--- src/rtl/stat_update_scheduler.sv ---
// Serialises every write to the pet's five stats: four edge-triggered user requests
// (round-robin) and a periodic decay tick (strict priority), one update per FSM pass.
module stat_update_scheduler #(
    parameter int TICK_DIV  = 50000000,
    parameter int COOLDOWN  = 4,
    parameter int STAT_INIT = 5
) (
    input  logic       clk,
    input  logic       rst,
    input  logic       feeding,
    input  logic       light_out,
    input  logic       echo_sig,
    input  logic       healing,
    output logic [2:0] foodValue,
    output logic [2:0] sleepValue,
    output logic [2:0] funValue,
    output logic [2:0] happyValue,
    output logic [2:0] healthValue,
    output logic [3:0] grant,
    output logic       decay_active,
    output logic       busy
);
    localparam int CW = (TICK_DIV > 1) ? $clog2(TICK_DIV) : 1;
    localparam int DW = (COOLDOWN > 1) ? $clog2(COOLDOWN) : 1;
    localparam logic [2:0] INIT = 3'(STAT_INIT);

    typedef enum logic [1:0] {IDLE = 2'd0, APPLY = 2'd1, DECAY = 2'd2, COOL = 2'd3} state_t;

    function automatic logic [2:0] sat_add2(input logic [2:0] v);
        return (v >= 3'd5) ? 3'd7 : v + 3'd2;
    endfunction

    function automatic logic [2:0] sat_dec(input logic [2:0] v);
        return (v == 3'd0) ? 3'd0 : v - 3'd1;
    endfunction

    function automatic logic [2:0] happy_of(input logic [2:0] f, input logic [2:0] s,
                                            input logic [2:0] u, input logic [2:0] h);
        logic [4:0] sum;
        sum = {2'b00, f} + {2'b00, s} + {2'b00, u} + {2'b00, h};
        return 3'(sum >> 2);
    endfunction

    state_t        state_r, state_n;
    logic [DW-1:0] cool_r, cool_n;
    logic [CW-1:0] tick_r;
    logic          decay_pend_r, decay_pend_n, dclr_s;
    logic [3:0]    pending_r, pending_n, clr_s;
    logic [3:0]    prev_r, req_s, edge_s;
    logic [1:0]    ptr_r, ptr_n, pick_s;
    logic          found_s, wrap_s;
    logic [3:0]    grant_r, grant_n;
    logic          decay_active_r, decay_active_n;
    logic          busy_r;
    logic [2:0]    food_r, sleep_r, fun_r, happy_r, health_r;
    logic [2:0]    food_n, sleep_n, fun_n, happy_n, health_n;

    assign req_s  = {healing, echo_sig, light_out, feeding};
    assign edge_s = req_s & ~prev_r;
    assign wrap_s = (tick_r == CW'(TICK_DIV - 1));

    // Free-running decay tick divider, independent of the FSM.
    always_ff @(posedge clk) begin
        if (rst) begin
            tick_r <= {CW{1'b0}};
        end else if (wrap_s) begin
            tick_r <= {CW{1'b0}};
        end else begin
            tick_r <= tick_r + CW'(1);
        end
    end

    // Round-robin search of pending requests starting at the pointer.
    always_comb begin
        found_s = 1'b0;
        pick_s  = 2'd0;
        for (int k = 0; k < 4; k++) begin
            if (!found_s && pending_r[ptr_r + 2'(k)]) begin
                found_s = 1'b1;
                pick_s  = ptr_r + 2'(k);
            end else begin
                found_s = found_s;
            end
        end
    end

    // Next-state, arbitration and saturating stat arithmetic.
    always_comb begin
        state_n        = state_r;
        cool_n         = cool_r;
        clr_s          = 4'b0000;
        dclr_s         = 1'b0;
        ptr_n          = ptr_r;
        grant_n        = 4'b0000;
        decay_active_n = 1'b0;
        food_n         = food_r;
        sleep_n        = sleep_r;
        fun_n          = fun_r;
        health_n       = health_r;
        happy_n        = happy_r;
        case (state_r)
            IDLE: begin
                if (decay_pend_r) begin
                    dclr_s         = 1'b1;
                    decay_active_n = 1'b1;
                    state_n        = DECAY;
                end else if (found_s) begin
                    grant_n = 4'b0001 << pick_s;
                    clr_s   = 4'b0001 << pick_s;
                    ptr_n   = pick_s + 2'd1;
                    state_n = APPLY;
                end else begin
                    state_n = IDLE;
                end
            end
            APPLY: begin
                case (grant_r)
                    4'b0001: food_n   = sat_add2(food_r);
                    4'b0010: sleep_n  = sat_add2(sleep_r);
                    4'b0100: begin
                        fun_n  = sat_add2(fun_r);
                        food_n = sat_dec(food_r);
                    end
                    4'b1000: health_n = sat_add2(health_r);
                    default: food_n   = food_r;
                endcase
                happy_n = happy_of(food_n, sleep_n, fun_n, health_n);
                cool_n  = {DW{1'b0}};
                state_n = COOL;
            end
            DECAY: begin
                food_n  = sat_dec(food_r);
                sleep_n = sat_dec(sleep_r);
                fun_n   = sat_dec(fun_r);
                // Health only suffers when a basic need was already exhausted.
                if (food_r == 3'd0 || sleep_r == 3'd0 || fun_r == 3'd0) begin
                    health_n = sat_dec(health_r);
                end else begin
                    health_n = health_r;
                end
                happy_n = happy_of(food_n, sleep_n, fun_n, health_n);
                cool_n  = {DW{1'b0}};
                state_n = COOL;
            end
            COOL: begin
                if (cool_r == DW'(COOLDOWN - 1)) begin
                    state_n = IDLE;
                end else begin
                    cool_n = cool_r + DW'(1);
                end
            end
            default: state_n = IDLE;
        endcase
        pending_n    = (pending_r & ~clr_s) | edge_s;
        decay_pend_n = (decay_pend_r & ~dclr_s) | wrap_s;
    end

    // State, request latches and registered outputs.
    always_ff @(posedge clk) begin
        if (rst) begin
            state_r        <= IDLE;
            cool_r         <= {DW{1'b0}};
            decay_pend_r   <= 1'b0;
            pending_r      <= 4'b0000;
            prev_r         <= 4'b0000;
            ptr_r          <= 2'd0;
            grant_r        <= 4'b0000;
            decay_active_r <= 1'b0;
            busy_r         <= 1'b0;
            food_r         <= INIT;
            sleep_r        <= INIT;
            fun_r          <= INIT;
            happy_r        <= INIT;
            health_r       <= INIT;
        end else begin
            state_r        <= state_n;
            cool_r         <= cool_n;
            decay_pend_r   <= decay_pend_n;
            pending_r      <= pending_n;
            prev_r         <= req_s;
            ptr_r          <= ptr_n;
            grant_r        <= grant_n;
            decay_active_r <= decay_active_n;
            busy_r         <= (state_n != IDLE);
            food_r         <= food_n;
            sleep_r        <= sleep_n;
            fun_r          <= fun_n;
            happy_r        <= happy_n;
            health_r       <= health_n;
        end
    end

    assign foodValue    = food_r;
    assign sleepValue   = sleep_r;
    assign funValue     = fun_r;
    assign happyValue   = happy_r;
    assign healthValue  = health_r;
    assign grant        = grant_r;
    assign decay_active = decay_active_r;
    assign busy         = busy_r;
endmodule

--- config.mk ---
export PLATFORM = ihp-sg13g2
export DESIGN_NAME = stat_update_scheduler
export DESIGN_NICKNAME = d
export VERILOG_FILES = /design/src/rtl/stat_update_scheduler.sv
export SDC_FILE = /design/constraint.sdc
export NUM_CORES = 1
export LEC_CHECK = 0
export ABC_CLOCK_PERIOD_IN_PS = 2400
export BUFFER_PORTS_ARGS = -buffer_cell sg13g2_buf_4
export CAP_MARGIN = 20
export CORE_ASPECT_RATIO = 0.5
export CORE_MARGIN = 24
export CORE_UTILIZATION = 25
export CTS_BUF_LIST = sg13g2_buf_16
export CTS_CLUSTER_DIAMETER = 50
export DETAILED_ROUTE_END_ITERATION = 8
export PLACE_DENSITY = 0.43
export SETUP_SLACK_MARGIN = 0.02
export SLEW_MARGIN = 20
export SYNTH_ARGS = -nofsm -noshare
export SYNTH_HDL_FRONTEND = slang
export SYNTH_SLANG_ARGS = --single-unit
export TNS_END_PERCENT = 50
--- constraint.sdc ---
create_clock -name clk -period 2.4 [get_ports clk]
set_input_delay 0.48 -clock clk [delete_from_list [all_inputs] [get_ports clk]]
set_output_delay 0.48 -clock clk [all_outputs]
set_load 0.1 [all_outputs]
==> results of run 1 <==
## placed cells by master, fill, tap and decap left out, types with 3 or more instances in the layout
cell and count:
a22oi_1 16, a21oi_1 32, buf_4 26, inv_1 26, nor2_1 52, nand3b_1 3, nand4_1 12, buf_1 26
dfrbpq_1 62, and2_1 14, a221oi_1 8, a21o_1 5, o21ai_1 39, nor2_2 4, buf_16 17, mux2_2 5
or2_1 11, nand3_1 9, nand2b_1 15, nor3_1 14, xor2_1 16, tiehi 62, nand2_1 40, nor2b_1 12
and3_1 5, or3_1 4, nor4_1 8, xnor2_1 29, mux2_1 6
## flip-flops by register name, indices dropped and copies added, names as in the netlist
signal	count
sleepValue	3
healthValue	3
funValue	3
grant	4
state_r	2
decay_active	1
busy	1
decay_pend_r	1
foodValue	3
happyValue	3
prev_r	4
cool_r	2
pending_r	4
tick_r	26
ptr_r	2
## routing by layer
| metal | GRT usage (%) | up-vias | wire length [um] |
|---|---|---|---|
| Metal3 | 6.43 | 51 | 6140 |
| Metal2 | 10.1 | 1457 | 7890 |
| Metal1 | - | 1853 | - |
| Metal4 | 0.0892 | 0 | 369 |
| Metal5 | 0 | - | 0 |
## worst max-delay path, cell delays in order (launching register included)
cell,delay [ns]
dfrbpq_1,0.24
nand2b_1,0.11
nor3_1,0.20
mux2_2,0.25
xnor2_1,0.14
mux2_2,0.22
o21ai_1,0.12
nand2_2,0.10
o21ai_1,0.17
nand2_1,0.12
a221oi_1,0.25
o21ai_1,0.09
## timing repair
item                       in CTS  in global routing
setup buffers                   0                  2
hold endpoints to repair        0                  0
setup endpoints to repair       0                  1
## worst max-delay path by stage
stage                      start       endpoint  slack [ns]  depth (start not counted)
floorplan           foodValue[1]  happyValue[1]        0.24                         12
global placement        grant[2]  happyValue[1]        0.30                         11
detailed placement      grant[2]  happyValue[1]        0.27                         11
CTS                     grant[2]  happyValue[1]        0.27                         11
global route            grant[3]  happyValue[1]        0.05                         11
finish                  grant[3]  happyValue[2]        0.28                         11
## power by group
part	switching [mW]	internal, mW
combinational	0.466	0.259
clock	0.391	1.02
sequential	0.0437	1.46
## kinds of logic (layout without fill, tap and decap cells)
group                  after synthesis  in the layout  share of synthesized area, %
AND/OR/NAND/NOR                    211            211                          26.0
AO/OA/AOI/OAI                      101            101                          14.0
flip-flops                          62             62                          41.9
buffers and inverters               53             98                          6.18
XOR/XNOR                            45             45                          9.01
multiplexers                        11             11                          2.88
other                                1             62                         0.100
## layout make-up
type                            count  area, sq um
Clock buffer                       17          771
Clock inverter                      2         10.9
Fill cell                        1893        19400
Inverter                           26          145
Multi-Input combinational cell    368         3760
Sequential cell                    62         3040
Tie cell                           62          450
Timing Repair Buffer               53          575
==> summary.md, run 1 <==
| Metric | Value |
|---|---|
| Area leader, netlist | dfrbpq_1 |
| PwrDens | 417 nW/um^2 |
| Inst Count DP | 569 |
| Wirelength per Cell | 24.4 um |
| Syn Area/Cell | 15.0 sq um |
| Clk buf depth | 2 |
| Tcrit/Tclk final | 88.5% |
| Pre-Repair DR Iteration Count | 4 |
| FF+latch count, synth | 62 |
| Total power after layout | 3.64 mW |
| GRT overflow | 0 |
| DRT iter0 DRCs | 189 |
| Final core occ | 31.0% |
| Hold path endpoint | tick_r[0] |
| Num ports | 27 |
| Total die area | 48600 sq um |
| Die H | 168 um |
| Top cell type's share of synthesized area | 41.9% |
| Peak supply drop | 4.60 mV |
| Top FF cell, synth | dfrbpq_1 |
| Register area share after synthesis | 41.9% |
| Die W | 289 um |
| Count of final hold-check violations | 0 |
| Status | finished, violations left |
| Worst-margin pin slew | 0.350 ns |
| Worst skew pair latency | 0.21 ns |
| Startpoint Class | flip-flop |
| Setup Viol. Count Final | 0 |
| Vias in the first global route | 3514 |
| CP endpoint kind | flip-flop |
| Post-synth top cells | dfrbpq_1 (62), nor2_1 (52), nand2_1 (40) |
| Row count | 31 |
| H-tree Lvls | 4 |
| Count leader, synth | dfrbpq_1 |
| Clock Skew | 0.00561 ns |
| FF-to-FF Start | grant[3] |
| Pins over their fanout limit | 1 |
| Hold Slack | 0.291 ns |
| Pleak | 1250 nW |
| Worst slew margin | 86.0% |
| CTS sink cnt | 62 |
| Hold Path Cell Cnt | 1 |
| RSZ-0062 raised after global routing | no |
| Drt total wl | 14400 um |
| Vias/cell | 5.70 |
| First-pass GRT wire length | 22700 um |
| Clock-pin slew of the registers on the worst-case setup and hold paths | 0.02 ns |
| CP Data Required Time | 2.49 ns |
| RR Endpoint | happyValue[2] |
| Core Area | 28200 sq um |
| Root buf cell | buf_16 |
| Post-route DRC violation count | 0 |
| Pre-CTS setup slack | 0.267 ns |
| Buffers on Ports | 26 |
| Fin crit period | 2.12 ns |
| Yosys warns | 1 |
| CTS Buf Count | 17 |
| Gate Count Post-Synth | 484 |
| Post-synth cell types | 37 |
| Overall Global Routing Usage | 4.06% |
| Area post-placement | 7950 sq um |
| Final setup margin | 0.276 ns |
| Num tapcells | 0 |
| Top post-synthesis cells by area | dfrbpq_1 (42%), xnor2_1 (5.8%), nor2_1 (5.2%) |
| Share of cells above drive strength 1 | 10.5% |
| FF-to-FF path depth | 11 |
| Synthesized area | 7250 sq um |
| Starting density of the core | 25.7% |
| Max-slew violation total from the final report | 0 |
| Post-Layout Inst Area | 8750 sq um |
| Maximum clock rate | 471 MHz |
| Worst Hold Class | reg2reg |
| Layout Cells excl Fill | 590 |
| Launch point of the worst hold path | tick_r[0] |
| RePlAce Congestion | 0.458 |
| Failing checks | fanout limit |
| Crit Path Max Fanout | 5 |
| N_diodes | 0 |
| Initial antenna violation count | 0 |
| Layout Nets | 596 |
| Layout area overhead | 20.7% |
| Number of max-cap violations | 0 |
| Hold buffer count at CTS | 0 |
| Via count | 3361 |
| DRT antenna net count | 0 |
| Setup_tns | 0 ns |
| Largest net degree at the start of global routing | 17 |
| Crit Path Class | reg2reg |
| Worst path arrival time | 2.21 ns |
| Post-DP HPWL | 11200 um |
| Post-cts resize count | 0 |
| R2r setup slk | 0.28 ns |
| CTS tree | built |
No activity file was read; power rests on OpenSTA's default activity.
==> inputs of run 2 (changes only) <==
- CELL_PAD_IN_SITES_DETAIL_PLACEMENT: not set -> 0
- CELL_PAD_IN_SITES_GLOBAL_PLACEMENT: not set -> 2
- CORE_MARGIN: 24 -> 20
- PLACE_DENSITY: 0.43 -> 0.57
==> run 2 against run 1 <==
  * The flow still finishes with violations (fanout limit)
  * Maximum frequency increased by 1.5%
  * Largest power group unchanged
  * Critical path depth unchanged
  * Non-clock buffer count unchanged
  * Setup slack improved by 0.032 ns
  * Largest cell class unchanged
  * Sequential share of layout area unchanged
  * Core utilization stayed put
  * Die area shrank 7.4%
  * Total power grew 0.12%
==> summary.md, run 2 (synthesis results as in run 1) <==
| Metric | Value |
|---|---|
| Root buf cell | buf_16 |
| Sw Share | 24.8% |
| Total die area | 45000 sq um |
| Buffers on Ports | 26 |
| RR Endpoint | happyValue[1] |
| Tcrit/Tclk final | 87.2% |
| Post-cts resize count | 0 |
| Clock Skew | 0.00801 ns |
| DRT antenna net count | 0 |
| Post-CTS setup buffers | 0 |
| Vias/cell | 5.76 |
| Worst-margin pin slew | 0.349 ns |
| Num ports | 27 |
| Worst path arrival time | 2.16 ns |
| Layout area overhead | 20.7% |
| Worst skew pair latency | 0.21 ns |
| Die W | 281 um |
| Pre-Repair DR Iteration Count | 4 |
| Pleak | 1250 nW |
| N_diodes | 0 |
| Clock power frac | 38.9% |
| H-tree Lvls | 4 |
| Die H | 160 um |
| Cell mode on critical path | o21ai_1 |
| Psw | 0.904 mW |
| CTS tree | built |
| Reg area | 3040 sq um |
| CTS Buf Count | 17 |
| Setup_tns | 0 ns |
| FF-to-FF path depth | 11 |
| RePlAce Congestion | 0.465 |
| DRT iter0 DRCs | 195 |
| Footprint of the multi-input gates | 3760 sq um |
| Inst Count DP | 571 |
| CP peak stage delay | 0.29 ns |
| Largest net degree at the start of global routing | 17 |
| Post-DP HPWL | 11500 um |
| Wirelength per Cell | 25.2 um |
| R2r setup slk | 0.31 ns |
| Power share of the sequential group | 41.3% |
| Most frequent cells in the layout | dfrbpq_1 (62), tiehi (62), nor2_1 (52) |
| Layout Nets | 596 |
| Num tapcells | 0 |
| Crit Path Class | reg2reg |
| Core Area | 28200 sq um |
| Hold buffer count at CTS | 0 |
| Crit path cell chain | nor2b_2, a22oi_1, o21ai_1, nand2_1, o21ai_1, a21o_1, a22oi_1, o21ai_1, a21oi_1, xnor2_1, a221oi_1 |
| Overall Global Routing Usage | 4.56% |
| Initial antenna violation count | 0 |
| Share of cells above drive strength 1 | 10.5% |
| Vias in the first global route | 3645 |
| Hold Path Cell Cnt | 2 |
| PwrDens | 417 nW/um^2 |
| Via count | 3396 |
| Comb pwr share | 19.7% |
| CP bufs+invs | 0 |
| Crit path max-delay family | compound AO/OA/AOI/OAI gates |
| Biggest register | tick_r |
| Total power after layout | 3.65 mW |
| Launch point of the worst hold path | decay_pend_r |
| Layout Cells excl Fill | 590 |
| Drt total wl | 14900 um |
| Clock-pin slew of the registers on the worst-case setup and hold paths | 0.02 ns |
| Crit-path slowest cell | o21ai_1 |
| Maximum clock rate | 478 MHz |
| Peak supply drop | 3.71 mV |
| Worst Hold Class | reg2reg |
| Row count | 31 |
| Pins over their fanout limit | 1 |
| CTS sink cnt | 62 |
| Status | finished, violations left |
| RSZ-0062 raised after global routing | no |
| GRT overflow | 0 |
| Count of final hold-check violations | 0 |
| Hold path endpoint | decay_active |
| Number of max-cap violations | 0 |
| Starting density of the core | 25.7% |
| Worst slew margin | 86.1% |
| Number of flip-flops in the largest register | 26 |
| Clk buf depth | 2 |
| Post-route DRC violation count | 0 |
| CP endpoint kind | flip-flop |
| FF-to-FF Start | grant[2] |
| Fill count | 1917 |
| Startpoint Class | flip-flop |
| First-pass GRT wire length | 23800 um |
| Max-slew violation total from the final report | 0 |
| Internal | 2.74 mW |
| Setup Viol. Count Final | 0 |
| Failing checks | fanout limit |
| CP Data Required Time | 2.47 ns |
| Fin crit period | 2.09 ns |
| Crit Path Max Fanout | 7 |
run 2: cell counts in the layout (fill, tap and decap cells not counted):
Identical to the previous run, type by type.
run 2: per-stage QoR:
step	utilization [%]	hold WS, ns	worst slack [ns]	area [sq um]
finish	31.0	0.300	0.308	8750
CTS	31.0	0.304	0.298	8750
global route	31.0	0.297	0.0751	8750
detailed placement	28.3	0.296	0.305	7960
floorplan	-	0.270	0.239	7690
global placement	28.3	0.295	0.335	7960
run 2: power by group through the flow:
| stage | Clock, mW | Sequential (mW) | Combinational, mW |
|---|---|---|---|
| floorplan | 0 | 1.62 | 0.452 |
| global placement | 0 | 1.52 | 0.731 |
| detailed placement | 0 | 1.52 | 0.726 |
| CTS | 1.46 | 1.51 | 0.728 |
| global route | 1.50 | 1.52 | 0.796 |
| finish | 1.42 | 1.51 | 0.720 |
run 2: routing by layer:
layer	global-route usage (%)	wire length, um	up-vias
Metal5	0	0	-
Metal4	0	115	0
Metal3	7.42	6480	23
Metal2	11.3	8270	1524
Metal1	-	-	1849
run 2: worst max-delay path by stage:
stage	slack (ns)	cells past startpoint	endpoint	startpoint
final	0.31	11	happyValue[1]	grant[2]
after detailed placement	0.31	11	happyValue[2]	grant[3]
after global placement	0.33	11	happyValue[1]	grant[3]
after CTS	0.30	11	happyValue[1]	grant[3]
after floorplan	0.24	12	happyValue[1]	foodValue[1]
after global routing	0.08	11	happyValue[2]	grant[3]
run 2: worst register-to-register path, stage by stage, from the launching register on:
cell	delay, ns
dfrbpq_1	0.27
nor2b_2	0.21
a22oi_1	0.09
o21ai_1	0.22
nand2_1	0.15
o21ai_1	0.29
a21o_1	0.20
a22oi_1	0.06
o21ai_1	0.11
a21oi_1	0.06
xnor2_1	0.14
a221oi_1	0.15
run 2: layout make-up:
class	count	area share, %
Inverter	26	1.66
Clock buffer	17	8.82
Tie cell	62	5.15
Sequential cell	62	34.7
Multi-Input combinational cell	368	42.9
Clock inverter	2	0.124
Timing Repair Buffer	53	6.58
==> inputs of run 3 (changes only) <==
- GPL_TIMING_DRIVEN: not set -> 0
==> run 3 against run 2 <==
  * The flow still finishes with violations (fanout limit)
  * Critical path depth up 3
  * Clock skew is 0.0011 ns lower
  * Setup slack worse by 0.080 ns
  * Sequential share of layout area is 1.0 points lower
  * Worst hold slack better by 0.0028 ns
  * Largest cell class unchanged
  * Cell count rose by 3.6%
  * Global-route usage rose by 0.13 points
  * Count of clock-buffer cells in the layout stayed put
  * Design area up 3.0%
  * Combinational power is 5.8% higher
  * Largest power group unchanged
  * Clock power barely moved
  * Critical endpoint unchanged
==> summary.md, run 3 (synthesis results as in run 1) <==
| Metric | Value |
|---|---|
| Status | finished, violations left |
| Failing checks | fanout limit |
| Pins over their fanout limit | 1 |
| Worst slew margin | 83.7% |
| GRT overflow | 0 |
| FF-to-FF path depth | 14 |
| Clk buf depth | 2 |
| Share of cells above drive strength 1 | 12.3% |
| Pleak | 1240 nW |
| H-tree Lvls | 4 |
| Overall Global Routing Usage | 4.69% |
| Cell mode on critical path | a221oi_1 |
| Sw Share | 25.1% |
| Crit Path Max Fanout | 8 |
| Crit path max-delay family | simple AND/OR/NAND/NOR gates |
| Crit path cell chain | buf_16, buf_2, nor2_2, a221oi_1, buf_1, nor2_1, mux2_2, or3_1, nand2b_1, a21oi_2, o21ai_1, nand4_1, xnor2_1, a221oi_1 |
| Crit path from | foodValue[1] |
| Count of final hold-check violations | 0 |
| Hold path endpoint | tick_r[0] |
| Initial antenna violation count | 0 |
| CP bufs+invs | 3 |
| Core Area | 28200 sq um |
| Pre-Repair DR Iteration Count | 4 |
| Crit-path slowest cell | mux2_2 |
| Max-slew violation total from the final report | 0 |
| Post-route DRC violation count | 0 |
| Vias in the first global route | 3638 |
| RePlAce Congestion | 0.465 |
| Number of flip-flops in the largest register | 26 |
| Most frequent cells in the layout | dfrbpq_1 (62), tiehi (62), nor2_1 (52) |
| First-pass GRT wire length | 24200 um |
| Setup Viol. Count Final | 0 |
| Startpoint Class | flip-flop |
| Peak supply drop | 3.85 mV |
| Power share of the sequential group | 40.5% |
| Buffers on Ports | 26 |
| Hold Path Cell Cnt | 1 |
| Maximum clock rate | 460 MHz |
| Die H | 160 um |
| Launch point of the worst hold path | tick_r[0] |
| Drt total wl | 15400 um |
| Clock-pin slew of the registers on the worst-case setup and hold paths | 0.03 ns |
| RR Endpoint | happyValue[1] |
| Layout area overhead | 24.3% |
| Die W | 281 um |
| Biggest register | tick_r |
| CTS Buf Count | 17 |
| Num ports | 27 |
| Worst-margin pin slew | 0.410 ns |
| Vias/cell | 5.67 |
| Wirelength per Cell | 25.2 um |
| Num tapcells | 0 |
| CTS sink cnt | 62 |
| Hold buffer count at CTS | 0 |
| CTS tree | built |
| Comb pwr share | 20.6% |
| Total die area | 45000 sq um |
| N_diodes | 0 |
| DRT iter0 DRCs | 158 |
| Post-DP HPWL | 12000 um |
| Setup_tns | 0 ns |
| Tcrit/Tclk final | 90.5% |
| Worst skew pair latency | 0.21 ns |
| Root buf cell | buf_16 |
| Clock Skew | 0.00689 ns |
| Psw | 0.928 mW |
| Crit Path Class | reg2reg |
| Worst Hold Class | reg2reg |
| Hold Slack | 0.303 ns |
| RSZ-0062 raised after global routing | no |
| FF-to-FF Start | foodValue[1] |
| Clock power frac | 38.9% |
| R2r setup slk | 0.23 ns |
| Via count | 3467 |
| Largest net degree at the start of global routing | 17 |
| Internal | 2.77 mW |
| CP peak stage delay | 0.23 ns |
| Layout Nets | 617 |
| Number of max-cap violations | 0 |
| PwrDens | 410 nW/um^2 |
| CP Data Required Time | 2.47 ns |
| Starting density of the core | 25.7% |
| Worst path arrival time | 2.24 ns |
| Row count | 31 |
| Fin crit period | 2.17 ns |
| CP endpoint kind | flip-flop |
| DRT antenna net count | 0 |
-- run 3: what timing repair did --
| action | 4_1_cts | 5_1_grt |
|---|---|---|
| gates resized for setup | 0 | 2 |
| setup endpoints to repair | 0 | 2 |
| setup buffers | 0 | 6 |
-- run 3: worst register-to-register path, delay by kind of cell (launching register included) --
family	cells	stage delay [ns]
compound gates	4	0.44
mux	1	0.23
simple gates	5	0.70
buf+inv	3	0.31
xor+xnor	1	0.12
flops	1	0.21
-- run 3: area by class of cell --
class,instances,area [sq um]
buffer,27,303
clock buffer,17,771
clock inverter,2,10.9
fill,1888,19200
inverter,26,145
multi-input combinational,368,3760
sequential,62,3040
tie,62,450
timing repair buffer,47,532
-- run 3: how the worst max path moves through the flow --
| stage | depth (start not counted) | slack (ns) | end |
|---|---|---|---|
| 4_1_cts | 13 | 0.05 | happyValue[1] |
| 3_3_place_gp | 11 | 0.19 | happyValue[1] |
| 2_1_floorplan | 12 | 0.24 | happyValue[1] |
| 6_report | 14 | 0.23 | happyValue[1] |
| 5_1_grt | 11 | 0.02 | happyValue[1] |
| 3_5_place_dp | 13 | 0.06 | happyValue[1] |
-- run 3: metal layers --
| metal | track usage (%) | wire [um] | vias up | share of wire [%] |
|---|---|---|---|---|
| Metal4 | 0 | 60 | 0 | 0.39 |
| Metal5 | 0 | 0 | - | 0 |
| Metal1 | - | - | 1892 | - |
| Metal3 | 7.74 | 7030 | 18 | 46 |
| Metal2 | 11.5 | 8310 | 1557 | 54 |
-- run 3: power groups by stage --
stage,registers (mW),logic [mW],clock network [mW]
2_1_floorplan,1.62,0.452,0
6_report,1.49,0.762,1.44
3_3_place_gp,1.51,0.756,0
5_1_grt,1.50,0.837,1.53
4_1_cts,1.50,0.762,1.48
3_5_place_dp,1.51,0.759,0
-- run 3: through the flow --
stage	instance area, sq um	worst slack [ns]	utilization (%)	power [mW]	instances
after floorplan	7690	0.239	-	2.07	545
after global placement	8070	0.187	28.6	2.26	571
after detailed placement	8180	0.0636	29.0	2.27	586
after CTS	8960	0.0489	31.8	3.74	605
after global routing	9010	0.0212	32.0	3.86	611
final	9010	0.228	32.0	3.69	611
